<file path="src/rtl/bitbal_pkg.sv">
// Shared constants and types for the bit-balance monitoring blocks.
package bitbal_pkg;

    localparam int WORD_W    = 8;
    localparam int COUNT_W   = 4;
    localparam int MAX_COUNT = 8;
    localparam int BEAT_W    = 5;

    typedef enum logic {
        ACCUM  = 1'b0,
        REPORT = 1'b1
    } state_t;

    // A byte cannot hold more than MAX_COUNT ones, so larger counts are clipped.
    function automatic logic [COUNT_W-1:0] saturate_count(input logic [COUNT_W-1:0] count);
        return (count > COUNT_W'(MAX_COUNT)) ? COUNT_W'(MAX_COUNT) : count;
    endfunction

endpackage

</file>
<file path="src/rtl/window_counter.sv">
// Beat counter for one window; terminal marks the last beat of the window.
module window_counter
    import bitbal_pkg::*;
#(
    parameter int WINDOW = 16
) (
    input  logic clk,
    input  logic reset,
    input  logic clear,
    input  logic incr,
    output logic terminal
);

    logic [BEAT_W-1:0] count;

    always_ff @(posedge clk or posedge reset) begin
        if (reset) begin
            count <= '0;
        end else if (clear) begin
            count <= '0;
        end else if (incr) begin
            count <= count + 1'b1;
        end
    end

    assign terminal = (count == BEAT_W'(WINDOW - 1));

endmodule

</file>
<file path="src/rtl/bit_window_monitor.sv">
// Sums per-byte ones-counts over a window of beats and reports total,
// disparity from a perfect 50% balance, and an imbalance flag.
module bit_window_monitor
    import bitbal_pkg::*;
#(
    parameter int WINDOW = 16,
    parameter int THRESH = 16
) (
    input  logic               clk,
    input  logic               reset,
    input  logic               in_valid,
    input  logic [COUNT_W-1:0] in_count,
    output logic               in_ready,
    output logic               out_valid,
    input  logic               out_ready,
    output logic [WORD_W-1:0]  out_total,
    output logic [WORD_W:0]    out_disparity,
    output logic               out_imbalanced,
    output logic               err_sticky
);

    localparam logic [WORD_W:0] BALANCE = (WORD_W + 1)'(MAX_COUNT * WINDOW);

    state_t              state;
    state_t              state_next;
    logic [WORD_W-1:0]   acc;
    logic [WORD_W-1:0]   sum_next;
    logic [WORD_W:0]     disp_next;
    logic [WORD_W:0]     disp_mag;
    logic                accept;
    logic                last_beat;
    logic                consume;
    logic                window_clear;
    logic                terminal;

    assign accept       = (state == ACCUM) && in_valid;
    assign last_beat    = accept && terminal;
    assign consume      = (state == REPORT) && out_ready;
    assign window_clear = last_beat || consume;

    // Disparity is 2*total - 8*WINDOW; modulo-512 subtraction gives the 9-bit two's complement.
    assign sum_next  = acc + WORD_W'(saturate_count(in_count));
    assign disp_next = {sum_next, 1'b0} - BALANCE;
    assign disp_mag  = disp_next[WORD_W] ? -disp_next : disp_next;

    window_counter #(
        .WINDOW (WINDOW)
    ) u_window_counter (
        .clk      (clk),
        .reset    (reset),
        .clear    (window_clear),
        .incr     (accept),
        .terminal (terminal)
    );

    always_ff @(posedge clk or posedge reset) begin
        if (reset) begin
            state <= ACCUM;
        end else begin
            state <= state_next;
        end
    end

    always_comb begin
        state_next = state;
        in_ready   = 1'b0;
        out_valid  = 1'b0;
        case (state)
            ACCUM: begin
                in_ready = 1'b1;
                if (last_beat) begin
                    state_next = REPORT;
                end
            end
            REPORT: begin
                out_valid = 1'b1;
                if (out_ready) begin
                    state_next = ACCUM;
                end
            end
            default: state_next = ACCUM;
        endcase
    end

    always_ff @(posedge clk or posedge reset) begin
        if (reset) begin
            acc <= '0;
        end else if (window_clear) begin
            acc <= '0;
        end else if (accept) begin
            acc <= sum_next;
        end
    end

    // Result registers only load on the final beat, so they stay frozen through REPORT.
    always_ff @(posedge clk or posedge reset) begin
        if (reset) begin
            out_total      <= '0;
            out_disparity  <= '0;
            out_imbalanced <= 1'b0;
        end else if (last_beat) begin
            out_total      <= sum_next;
            out_disparity  <= disp_next;
            out_imbalanced <= (disp_mag > (WORD_W + 1)'(THRESH));
        end
    end

    always_ff @(posedge clk or posedge reset) begin
        if (reset) begin
            err_sticky <= 1'b0;
        end else if (accept && (in_count > COUNT_W'(MAX_COUNT))) begin
            err_sticky <= 1'b1;
        end
    end

endmodule
</file>
<file path="config.mk">
export PLATFORM = asap7
export DESIGN_NAME = bit_window_monitor
export DESIGN_NICKNAME = d
export VERILOG_FILES = /design/src/rtl/bitbal_pkg.sv /design/src/rtl/window_counter.sv /design/src/rtl/bit_window_monitor.sv
export SDC_FILE = /design/constraint.sdc
export NUM_CORES = 1
export LEC_CHECK = 0
export BUFFER_PORTS_ARGS = -buffer_cell BUFx2_ASAP7_75t_R
export CAP_MARGIN = 10
export CORE_MARGIN = 3
export CORE_UTILIZATION = 34
export CORNER = TC
export CTS_BUF_LIST = BUFx16f_ASAP7_75t_R
export DETAILED_ROUTE_END_ITERATION = 10
export SLEW_MARGIN = 20
export SYNTH_ARGS = -nofsm -noshare
export SYNTH_HDL_FRONTEND = slang
export SYNTH_SLANG_ARGS = --single-unit
</file>
<file path="constraint.sdc">
# times in ps, capacitances in fF
create_clock -name clk -period 740 [get_ports clk]
set_clock_uncertainty 10 [all_clocks]
set_input_delay 37 -clock clk [delete_from_list [all_inputs] [get_ports clk]]
set_output_delay 37 -clock clk [all_outputs]
set_load 3 [all_outputs]
</file>
* After elaboration in Yosys (flattened, before gate mapping)
Cells that the tools add are included.
Storage, ports and cells: bits in registers 33, latch bits 0, RAM bits 0, ROM bits 0, output and inout bits 21, memories kept 0
Operators by class: $add $sub $neg 4, multiply operators 0, div/mod/pow operators 0, $lt $le $gt $ge 2, equal/unequal tests 1, shift operators 0, muxes and demuxes 11, bitwise operators 1, reduce and logical (&&, ||, !) cells 6
Operator list (count):
- $mux 8 | 2
- $mux 5 | 2
- $gt 9x5->1 const B | 1
- $mux 9 | 1
- $neg 9->9 | 1
- $sub 9x8->9 const B | 1
- $add 8x4->8 | 1
- $add 5x1->5 const B | 1
- $eq 5x4->1 const B | 1
- $gt 4x4->1 const B | 1
- $logic_and 1x1->1 | 4
- $mux 1 | 4
- $mux 4 | 1
- $pmux 1 s2 | 1
- $reduce_bool 2->1 | 1
- $logic_or 1x1->1 | 1
- $not 1->1 | 1

* Depth between registers and ports, before layout
Gate-level depths: netlist (run 1).
word-level depth 7, depth in mapped cells 9, gate-level depth less buffers 8

* Hierarchy
Synthesis (run 1) repeated with hierarchy kept, for this count alone.
Unflattened totals: cell total of the unflattened synthesis 177, area, all modules 23.605 um^2
By module, submodules not included:
- bit_window_monitor | instances 1, cells an instance 148, area each 19.450 um^2, sequential area each 7.961 um^2
- window_counter | instances 1, cells an instance 29, area each 4.155 um^2, sequential area each 1.895 um^2

* Least setup slack after synthesis (run 1)
OpenSTA, ideal clock, no wires.
path type reg2reg, start point register acc[1], end point register out_imbalanced, library setup time 19.0 ps, arrival time 296.4 ps, data required time 711.0 ps, slack 414.6 ps, stages on the path, launching flop included 9, path buffers 0, period minus slack after synthesis 325.4 ps, cell sequence DFFASRHQNx1 INVx1 NAND2x1 OA211x2 NOR3x1 XNOR2x2 NAND2x1 OA211x2 AO211x2
Between the ends: cells in the longest elaborated chain, start to end 5
Ends and longest elaborated chain:
- start: declaration | line bit_window_monitor.sv:26 | logic [WORD_W-1:0] acc;
- start signal: assignment | line bit_window_monitor.sv:91 | acc <= sum_next;
- $add 8x4->8 (*) | line bit_window_monitor.sv:42 | assign sum_next = acc + WORD_W'(saturate_count(in_count));
- $sub 9x8->9 (*) | line bit_window_monitor.sv:43 | assign disp_next = {sum_next, 1'b0} - BALANCE;
- $neg 9->9 | line bit_window_monitor.sv:44 | assign disp_mag = disp_next[WORD_W] ? -disp_next : disp_next;
- $mux 9 (*) | line bit_window_monitor.sv:44
- $gt 9x5->1 (*) | line bit_window_monitor.sv:104 | out_imbalanced <= (disp_mag > (WORD_W + 1)'(THRESH));
- end signal: assignment | line bit_window_monitor.sv:104
- end: declaration | line bit_window_monitor.sv:18 | output logic out_imbalanced,
Mark *: on every way between the ends. The rest lies on a longest branch, timed or not. A chain may end at the register's enable or synchronous reset.

* Worst setup path in the final report (run 1)
start point register u_window_counter.count[1], end point register out_imbalanced
Between the ends: cells in the longest elaborated chain, start to end 2
Ends and longest elaborated chain:
- start: declaration | line window_counter.sv:14 | logic [BEAT_W-1:0] count;
- start signal: assignment | line window_counter.sv:22 | count <= count + 1'b1;
- $eq 5x4->1 | line window_counter.sv:26 | assign terminal = (count == BEAT_W'(WINDOW - 1));
- $logic_and 1x1->1 | line bit_window_monitor.sv:37 | assign last_beat = accept && terminal;
No other way between the ends.

==> impl_metrics.ini, run 1 <==
[synth]
yosysTopAreaCell = DFFASRHQNx1
synth-async-reset-ratio_pct = 100
synth_commonest_cells = 29 x INVx1, 26 x DFFASRHQNx1, 17 x AO21x1
yosys_warnings = 1
synth_ff_type = DFFASRHQNx1
synth_seq_area_share_pct = 39.8
synth_seq_cells = 26
syn_area_um2 = 24.7
synth_top_area_share_pct = 39.8
synth_cells = 189
syn_avg_cell_area_um2 = 0.131
synth_cell_types = 31
synth_most_common_cell = INVx1
synthTopCellsByArea = DFFASRHQNx1 40%, AO21x1 6.0%, OA21x2 5.4%, INVx1 5.1%, NAND2x1 4.9%

[drt]
drcViolationCount = 0
drt_iter0_drc = 52
totalWireLength_um = 472
firstDrtPassIters = 4
wire_per_inst_um = 1.62
vias_per_cell = 5.70
vias = 1665
ant_nets = 0

[power_and_ir_drop]
power_density_nw_per_um2 = 8210
leakage_nw = 20.4
peakVddDrop_mv = 2.01
p_total_mw = 0.243

[cts]
clk_path_buf_depth = 2
numCtsBuffers = 3
cts_tree = done
cts_setup_buffers = 0
clk_latency_ps = 38
cts-root-buf = BUFx16f
clkSinkCount = 26
postCtsResizedCells = 0
htreeDepth = 1
clkTransAtPathRegs_ps = 12

[sta]
min_period_ps = 381
worst_slack_ps = 359
setup_viol = 0
max_freq_ghz = 2.62
worstMarginPinSlew_ps = 218
max_slew_margin_pct = 31.8
hold_violations = 0
rsz0062_at_grt = false
final_max_slew_viol_count = 0
finalSetupTns_ps = 0
timing.final.crit_share_pct = 51.5

[layout]
area_growth_pct = 19.4
nNetsFinal = 241
n_antenna_cell = 0
num-fill-cells = 361
drive_gt1_share_pct = 32.3
fin_area_um2 = 29.6
multiInputGateArea_um2 = 12.4
final_cell_count_no_fill = 292
seq_area_um2 = 9.86

[floorplan]
die_y_um = 14.5
fp.coreArea_um2 = 68.7
die_w_um = 14.5
initial_utilization_pct = 36.0
die-area_um2 = 211
io_pins = 29
row_count = 30

[min_path]
whs_path_depth = 3
worstHoldStart = out_ready
worstHoldEndpoint = state$_DFF_PP0_
hold_class = input port to flop

[critical_path]
cp_slowest_cell = OR3x1
r2r.worst_path.cells = 7
critPathMaxFanout = 22
crit_path_end_kind = flop
cp_common_cell = OR3x1
path_buf_inv = 1
critPathTopFamily = simple AND/OR/NAND/NOR gates
r2r_slack_ps = 359
startpoint = u_window_counter.count[1]$_DFFE_PP0P_
startpoint_type = flop
r2r_end = out_imbalanced$_DFFE_PP0P_
critical_path_class = flop to flop
required_ps = 750
reg2reg_from = u_window_counter.count[1]$_DFFE_PP0P_
cp.arrival_ps = 391
path_cells = OR3x1 -> NOR2x1 -> INVx1 -> OR3x1 -> NAND2x1 -> OA211x2 -> AO211x2
slowest_delay_ps = 96

[grt]
first_global_vias = 1475
top_usage_layer = M2
grt_usage_pct = 2.75
overflow = 0
grt_max_degree = 27
grtUsagem2_pct = 6.45
m4_usage_pct = 1.53
use_m3_pct = 4.67
grt_pass1_wl_um = 763

[placement]
port_buffers = 27
place_area_um2 = 28.4
post-dp-hpwl_um = 379
place_ws_ps = 363
gp_congestion = 0.512
dp.cells = 287

[status]
status = complete, no violations

[flow_run]
max-cap-violations = 0
[flip-flops by register name, indices dropped and copies added, names as in the netlist]
register,cells
out_disparity,2
err_sticky,1
u_window_counter.count,5
state,1
acc,8
out_total,8
out_imbalanced,1
[area by class of cell]
class,instances,area share (%)
timing repair buffer,28,6.91
multi-input combinational,117,41.8
tap,60,5.92
tie,27,4.00
inverter,30,4.49
sequential,26,33.3
clock inverter,1,0.247
clock buffer,3,3.26
[logic make-up after synthesis]
kind of cell | count (synthesis) | synth area share, %
AO/OA/AOI/OAI | 56 | 25.0
flip-flops | 26 | 39.8
AND/OR/NAND/NOR | 52 | 19.1
other | 2 | 0.354
adder cells (fa/ha/maj) | 1 | 0.530
XOR/XNOR | 8 | 5.30
buffers and inverters | 44 | 9.84
[per-layer routing]
layer	vias to the layer above	wire length [µm]
M2	908	207
M6	0	0
M5	0	19
M3	66	205
M4	14	39
M1	677	-
M7	-	0
[cell usage in the layout (no fill, tap or decap), drive strengths merged, types with 6 or more instances in the layout]
| cell type | count |
|---|---|
| NAND2 | 14 |
| XNOR2 | 8 |
| BUF | 31 |
| INV | 31 |
| OA211 | 6 |
| OR3 | 7 |
| TIEHI | 26 |
| DFFASRHQN | 26 |
| NOR2 | 8 |
| AND3 | 7 |
| OA21 | 13 |
| AO21 | 18 |
| AND2 | 7 |
[per-stage QoR]
| stage | util [%] | hold slack [ps] |
|---|---|---|
| floorplan | - | 23.8 |
| global placement | 41.4 | 43.8 |
| detailed placement | 41.4 | 42.8 |
| CTS | 42.9 | 0.456 |
| global route | 43.0 | 15.7 |
| finish | 43.0 | 16.0 |
[how the worst max path moves through the flow]
stage	endpoint	slack (ps)	cells past startpoint
3_5_place_dp	out_imbalanced$_DFFE_PP0P_	363	7
5_1_grt	out_imbalanced$_DFFE_PP0P_	340	7
2_1_floorplan	out_imbalanced$_DFFE_PP0P_	415	8
6_report	out_imbalanced$_DFFE_PP0P_	359	7
3_3_place_gp	out_imbalanced$_DFFE_PP0P_	371	7
4_1_cts	out_imbalanced$_DFFE_PP0P_	359	7
[where the power goes]
group | internal (mW) | switching (mW) | total, mW
Sequential | 0.0616 | 0.0163 | 0.0779
Clock | 0.0287 | 0.0152 | 0.0438
Combinational | 0.0598 | 0.0610 | 0.121
[worst min-delay path, delay by kind of cell]
family	cells	cell delay, ps
AOI/OAI and AO/OA	1	9
buffers and inverters	2	31
[repair_timing]
| action | in CTS | in global routing |
|---|---|---|
| endpoints found under the setup margin | 0 | 0 |
| hold endpoints to repair | 0 | 1 |
| hold buffers | 0 | 1 |
Note: power is estimated with default switching activity, not from simulation.
==> run 2: changes to the inputs <==
==> constraint.sdc (replaced) <==
# times in ps, capacitances in fF
create_clock -name clk -period 340 [get_ports clk]
set_clock_uncertainty 10 [all_clocks]
set_input_delay 17 -clock clk [delete_from_list [all_inputs] [get_ports clk]]
set_output_delay 17 -clock clk [all_outputs]
set_load 3 [all_outputs]
==> run 2 against run 1 <==
  * Global-route usage is 0.12 points higher
  * Cell area is 2.8% higher
  * Sequential power is 110% higher
  * Maximum frequency is 17% higher
  * Routed wire length is 2.8% higher
  * Critical path type unchanged
  * Worst setup slack worse by 340 ps
  * Sequential cell count stayed put
  * Largest power group unchanged
  * Sequential share of layout area is 0.91 points lower
  * Non-clock buffer count is 9 higher
==> impl_metrics.ini, run 2 (synthesized netlist as in run 1, its figures left out) <==
[critical_path]
r2r.worst_path.cells = 8
required_ps = 350
r2r_end = out_imbalanced$_DFFE_PP0P_
crit_path_end_kind = flop
critPathMaxFanout = 6
startpoint_type = flop
startpoint = acc[1]$_DFFE_PP0P_
critical_path_class = flop to flop
crit_path_end = out_imbalanced$_DFFE_PP0P_
reg2reg_from = acc[1]$_DFFE_PP0P_
cp.arrival_ps = 336
r2r_slack_ps = 14

[cts]
clkTransAtPathRegs_ps = 12
clk_latency_ps = 38
clkSinkCount = 26
cts-root-buf = BUFx16f
htreeDepth = 1
numCtsBuffers = 3
clk_path_buf_depth = 2
cts_tree = done

[min_path]
hold_class = input port to flop

[floorplan]
die-area_um2 = 211
row_count = 30
fp.coreArea_um2 = 68.7
io_pins = 29
initial_utilization_pct = 36.0
die_w_um = 14.5
die_y_um = 14.5

[layout]
multiInputGateArea_um2 = 12.4
seq_area_um2 = 9.86
fin_area_um2 = 30.4
num-fill-cells = 376
nNetsFinal = 250
area_growth_pct = 22.8
top_regs = acc x8, out_total x8, u_window_counter.count x5
drive_gt1_share_pct = 35.3
utilization_pct = 44.2
n_antenna_cell = 0
final_common_cell = BUFx2
final_cell_mix = 29 x BUFx2, 28 x INVx1, 26 x DFFASRHQNx1, 26 x TIEHIx1, 17 x AO21x1

[status]
status = complete, no violations

[placement]
port_buffers = 27
post-dp-hpwl_um = 392
gp_congestion = 0.521
place_area_um2 = 29.2

[sta]
timing.final.crit_share_pct = 95.9
hold_violations = 0
timing.hold.ws_ps = 7.10
setup_viol = 0
min_period_ps = 326
max_slew_margin_pct = 31.9
finalSetupTns_ps = 0
worstMarginPinSlew_ps = 218
final_max_slew_viol_count = 0
rsz0062_at_grt = false
max_freq_ghz = 3.07

[grt]
first_global_vias = 1627
grt_usage_pct = 2.87
grt_max_degree = 27
overflow = 0
grt_pass1_wl_um = 800

[drt]
drcViolationCount = 0
drt_iter0_drc = 31
totalWireLength_um = 485
ant_nets = 0
wire_per_inst_um = 1.61
vias_per_cell = 5.79
vias = 1743
firstDrtPassIters = 3

[flow_run]
max-cap-violations = 0

[power_and_ir_drop]
peakVddDrop_mv = 4.02
p_total_mw = 0.541
leakage_nw = 21.7
power_density_nw_per_um2 = 17800
[run 2: changes by cell type in the layout (fill, tap and decap cells not counted)]
cell    delta
BUFx3      +7
INVx2      +2
BUFx2      +1
INVx1      -1
INVx3      -1
BUFx6f     +1
[run 2: worst min path at each step]
stage,slack (ps),start,depth (start not counted),end
6_report,7,in_valid,3,err_sticky$_DFFE_PP0P_
3_3_place_gp,22,out_ready,2,state$_DFF_PP0_
2_1_floorplan,4,out_ready,1,state$_DFF_PP0_
5_1_grt,8,in_valid,3,err_sticky$_DFFE_PP0P_
4_1_cts,6,in_valid,3,err_sticky$_DFFE_PP0P_
3_5_place_dp,22,out_ready,2,state$_DFF_PP0_
[run 2: timing repair]
action | 4_1_cts | 5_1_grt
setup buffers | 0 | 0
resized for setup | 0 | 1
setup endpoints to repair | 0 | 1
hold buffers | 2 | 0
endpoints found under the hold margin | 1 | 0
[run 2: critical path, cell delays in order (launching register included)]
cell and delay, ps:
DFFASRHQNx1 70, INVx2 19, NAND2x1 21, OA211x2 48
NOR3x1 25, XNOR2x2 48, NAND2x1 15, OA211x2 28
AO211x2 23
[run 2: area by class of cell]
cell class | count | share of cell area (%)
multi-input cells | 117 | 40.7
flip-flops and latches | 26 | 32.4
repair buffers | 37 | 9.45
well taps | 60 | 5.76
inverters | 30 | 4.41
tie cells | 27 | 3.89
clock buffers | 3 | 3.17
clock inverters | 1 | 0.192
[run 2: power by group]
group | total (mW) | switching [mW] | leakage, nW | internal, mW
registers | 0.162 | 0.0281 | 4.51 | 0.134
logic | 0.286 | 0.145 | 15.6 | 0.141
clock network | 0.0934 | 0.0315 | 1.59 | 0.0619
[run 2: per-stage QoR]
stage | instances | setup WS (ps)
detailed placement | 295 | 12.0
global placement | 295 | 18.2
global route | 301 | 1.20
CTS | 301 | 9.09
floorplan | 214 | 14.6
finish | 301 | 13.8
[run 2: layer usage]
layer  vias up  track usage [%]  wire length, µm  share of wire, %
M1         694                -                -                 -
M7           -                0                0                 0
M6           0                0                0                 0
M5           2            0.982               20               4.1
M4          16             1.45               39               8.0
M3          67             5.20              211                44
M2         964             6.41              213                44
==> run 3: changes to the inputs <==
--- a/config.mk
+++ b/config.mk
@@ -10,7 +10,7 @@
 export CORE_MARGIN = 3
 export CORE_UTILIZATION = 34
 export CORNER = TC
-export CTS_BUF_LIST = BUFx16f_ASAP7_75t_R
+export CTS_BUF_LIST = BUFx4_ASAP7_75t_R
 export DETAILED_ROUTE_END_ITERATION = 10
 export SLEW_MARGIN = 20
 export SYNTH_ARGS = -nofsm -noshare
==> run 3 against run 2 <==
  * Maximum frequency fell by 0.52%
  * Critical endpoint unchanged
  * Core utilization down 0.32 points
  * Count of clock-buffer cells in the layout did not move
  * Combinational power grew 3%
  * Largest cell class unchanged
  * Clock power down 54%
  * Power fell by 7.8%
  * Routed wire length up 0.21%
  * Critical path depth is the same
  * Final cell count up 1.3%
==> impl_metrics.ini, run 3 (synthesized netlist as in run 1, its figures left out) <==
[floorplan]
row_count = 30
die_w_um = 14.5
initial_utilization_pct = 36.0
die-area_um2 = 211
io_pins = 29
die_y_um = 14.5
fp.coreArea_um2 = 68.7

[cts]
clkSinkCount = 26
htreeDepth = 1
clk_path_buf_depth = 2
cts-root-buf = BUFx4
clkTransAtPathRegs_ps = 26
numCtsBuffers = 3
clk_latency_ps = 54
cts_tree = done

[sta]
final_max_slew_viol_count = 0
setup_viol = 0
worst_slack_ps = 12.1
min_period_ps = 328
timing.hold.ws_ps = 4.12
rsz0062_at_grt = false
timing.final.crit_share_pct = 96.4
hold_violations = 0
worstMarginPinSlew_ps = 218
max_freq_ghz = 3.05
max_slew_margin_pct = 31.9
finalSetupTns_ps = 0

[critical_path]
startpoint_type = flop
critPathMaxFanout = 6
slowest_delay_ps = 69
r2r_end = out_imbalanced$_DFFE_PP0P_
cp.arrival_ps = 357
crit_path_end = out_imbalanced$_DFFE_PP0P_
cp_slowest_cell = DFFASRHQNx1
startpoint = acc[1]$_DFFE_PP0P_
critical_path_class = flop to flop
r2r.worst_path.cells = 8
path_cells = BUFx3 -> AO211x2 -> OA211x2 -> NOR3x2 -> XNOR2x2 -> NAND2x1 -> OA211x2 -> AO211x2
crit_path_end_kind = flop
reg2reg_from = acc[1]$_DFFE_PP0P_
r2r_slack_ps = 12
required_ps = 369

[flow_run]
max-cap-violations = 0

[layout]
drive_gt1_share_pct = 36.3
area_growth_pct = 21.9
nNetsFinal = 254
final_cell_mix = 31 x BUFx2, 29 x INVx1, 26 x DFFASRHQNx1, 26 x TIEHIx1, 17 x AO21x1
final_cell_count_no_fill = 305
utilization_pct = 43.9
fin_area_um2 = 30.2
n_antenna_cell = 0
top_regs = acc x8, out_total x8, u_window_counter.count x5
num-fill-cells = 379
final_common_cell = BUFx2

[power_and_ir_drop]
switching_share_pct = 40.5
leakage_nw = 20.9
pwr-share-comb_pct = 59.2
p_sw_mw = 0.202
power_density_nw_per_um2 = 16500
pwr-share-clk_pct = 8.7
intPower_mw = 0.297
p_total_mw = 0.499
peakVddDrop_mv = 3.19
seqPwrFrac_pct = 32.1

[drt]
drt_iter0_drc = 23
vias = 1750
firstDrtPassIters = 3
wire_per_inst_um = 1.59
vias_per_cell = 5.74
ant_nets = 0
drcViolationCount = 0
totalWireLength_um = 486

[placement]
place_area_um2 = 29.2
dp.cells = 295
gp_congestion = 0.521
port_buffers = 27
place_ws_ps = 12.0
post-dp-hpwl_um = 392

[min_path]
hold_class = input port to flop

[grt]
grt_max_degree = 27
grt_pass1_wl_um = 797
overflow = 0
grt_usage_pct = 2.84
first_global_vias = 1631

[status]
status = complete, no violations
==> run 3: cell types whose count changed in the layout (fill, tap and decap cells not counted) <==
cell     before  now
BUFx4         0    3
BUFx16f       3    0
NOR3x1        1    0
BUFx3         7    9
INVx1        28   29
NOR3x2        0    1
BUFx2        29   31
INVx2         3    2
==> run 3: routing by layer <==
layer	global-route usage, %	vias to the layer above	wire length (µm)
M5	0.756	2	19
M3	5.25	66	215
M7	0	-	0
M1	-	702	-
M2	6.39	966	211
M4	1.41	14	40
M6	0	0	0
==> run 3: critical path: cells and delay by family (launching register included) <==
family	cells	cell delay (ps)
buffers and inverters	1	25
flip-flops	1	69
AND/OR/NAND/NOR	2	35
AO/OA/AOI/OAI	4	127
XOR/XNOR	1	45
==> run 3: final cells by class <==
cell class | count | area [µm²] | area share, %
Clock buffer | 3 | 0.306 | 1.01
Clock inverter | 1 | 0.0583 | 0.193
Inverter | 30 | 1.33 | 4.40
Multi-Input combinational cell | 117 | 12.5 | 41.4
Sequential cell | 26 | 9.86 | 32.7
Tap cell | 60 | 1.75 | 5.80
Tie cell | 27 | 1.18 | 3.91
Timing Repair Buffer | 41 | 3.19 | 10.6
==> run 3: power by group through the flow <==
| stage | sequential (mW) | combinational (mW) | clock, mW |
|---|---|---|---|
| 2_1_floorplan | 0.161 | 0.239 | 0 |
| 3_3_place_gp | 0.163 | 0.288 | 0 |
| 3_5_place_dp | 0.164 | 0.288 | 0 |
| 4_1_cts | 0.161 | 0.290 | 0.0453 |
| 5_1_grt | 0.163 | 0.314 | 0.0476 |
| 6_report | 0.160 | 0.295 | 0.0434 |
==> run 3: worst min path at each step <==
stage / startpoint / to / slack [ps] / cells past startpoint
5_1_grt: in_valid / err_sticky$_DFFE_PP0P_ / 4 / 4
6_report: in_valid / err_sticky$_DFFE_PP0P_ / 4 / 4
2_1_floorplan: out_ready / state$_DFF_PP0_ / 4 / 1
3_3_place_gp: out_ready / state$_DFF_PP0_ / 22 / 2
3_5_place_dp: out_ready / state$_DFF_PP0_ / 22 / 2
4_1_cts: in_valid / err_sticky$_DFFE_PP0P_ / 3 / 4
==> run 3: repair_timing <==
action	in CTS	in global routing
hold buffers	4	0
setup endpoints to repair	0	1
endpoints found under the hold margin	2	0
setup buffers	0	2
gates resized for setup	0	1
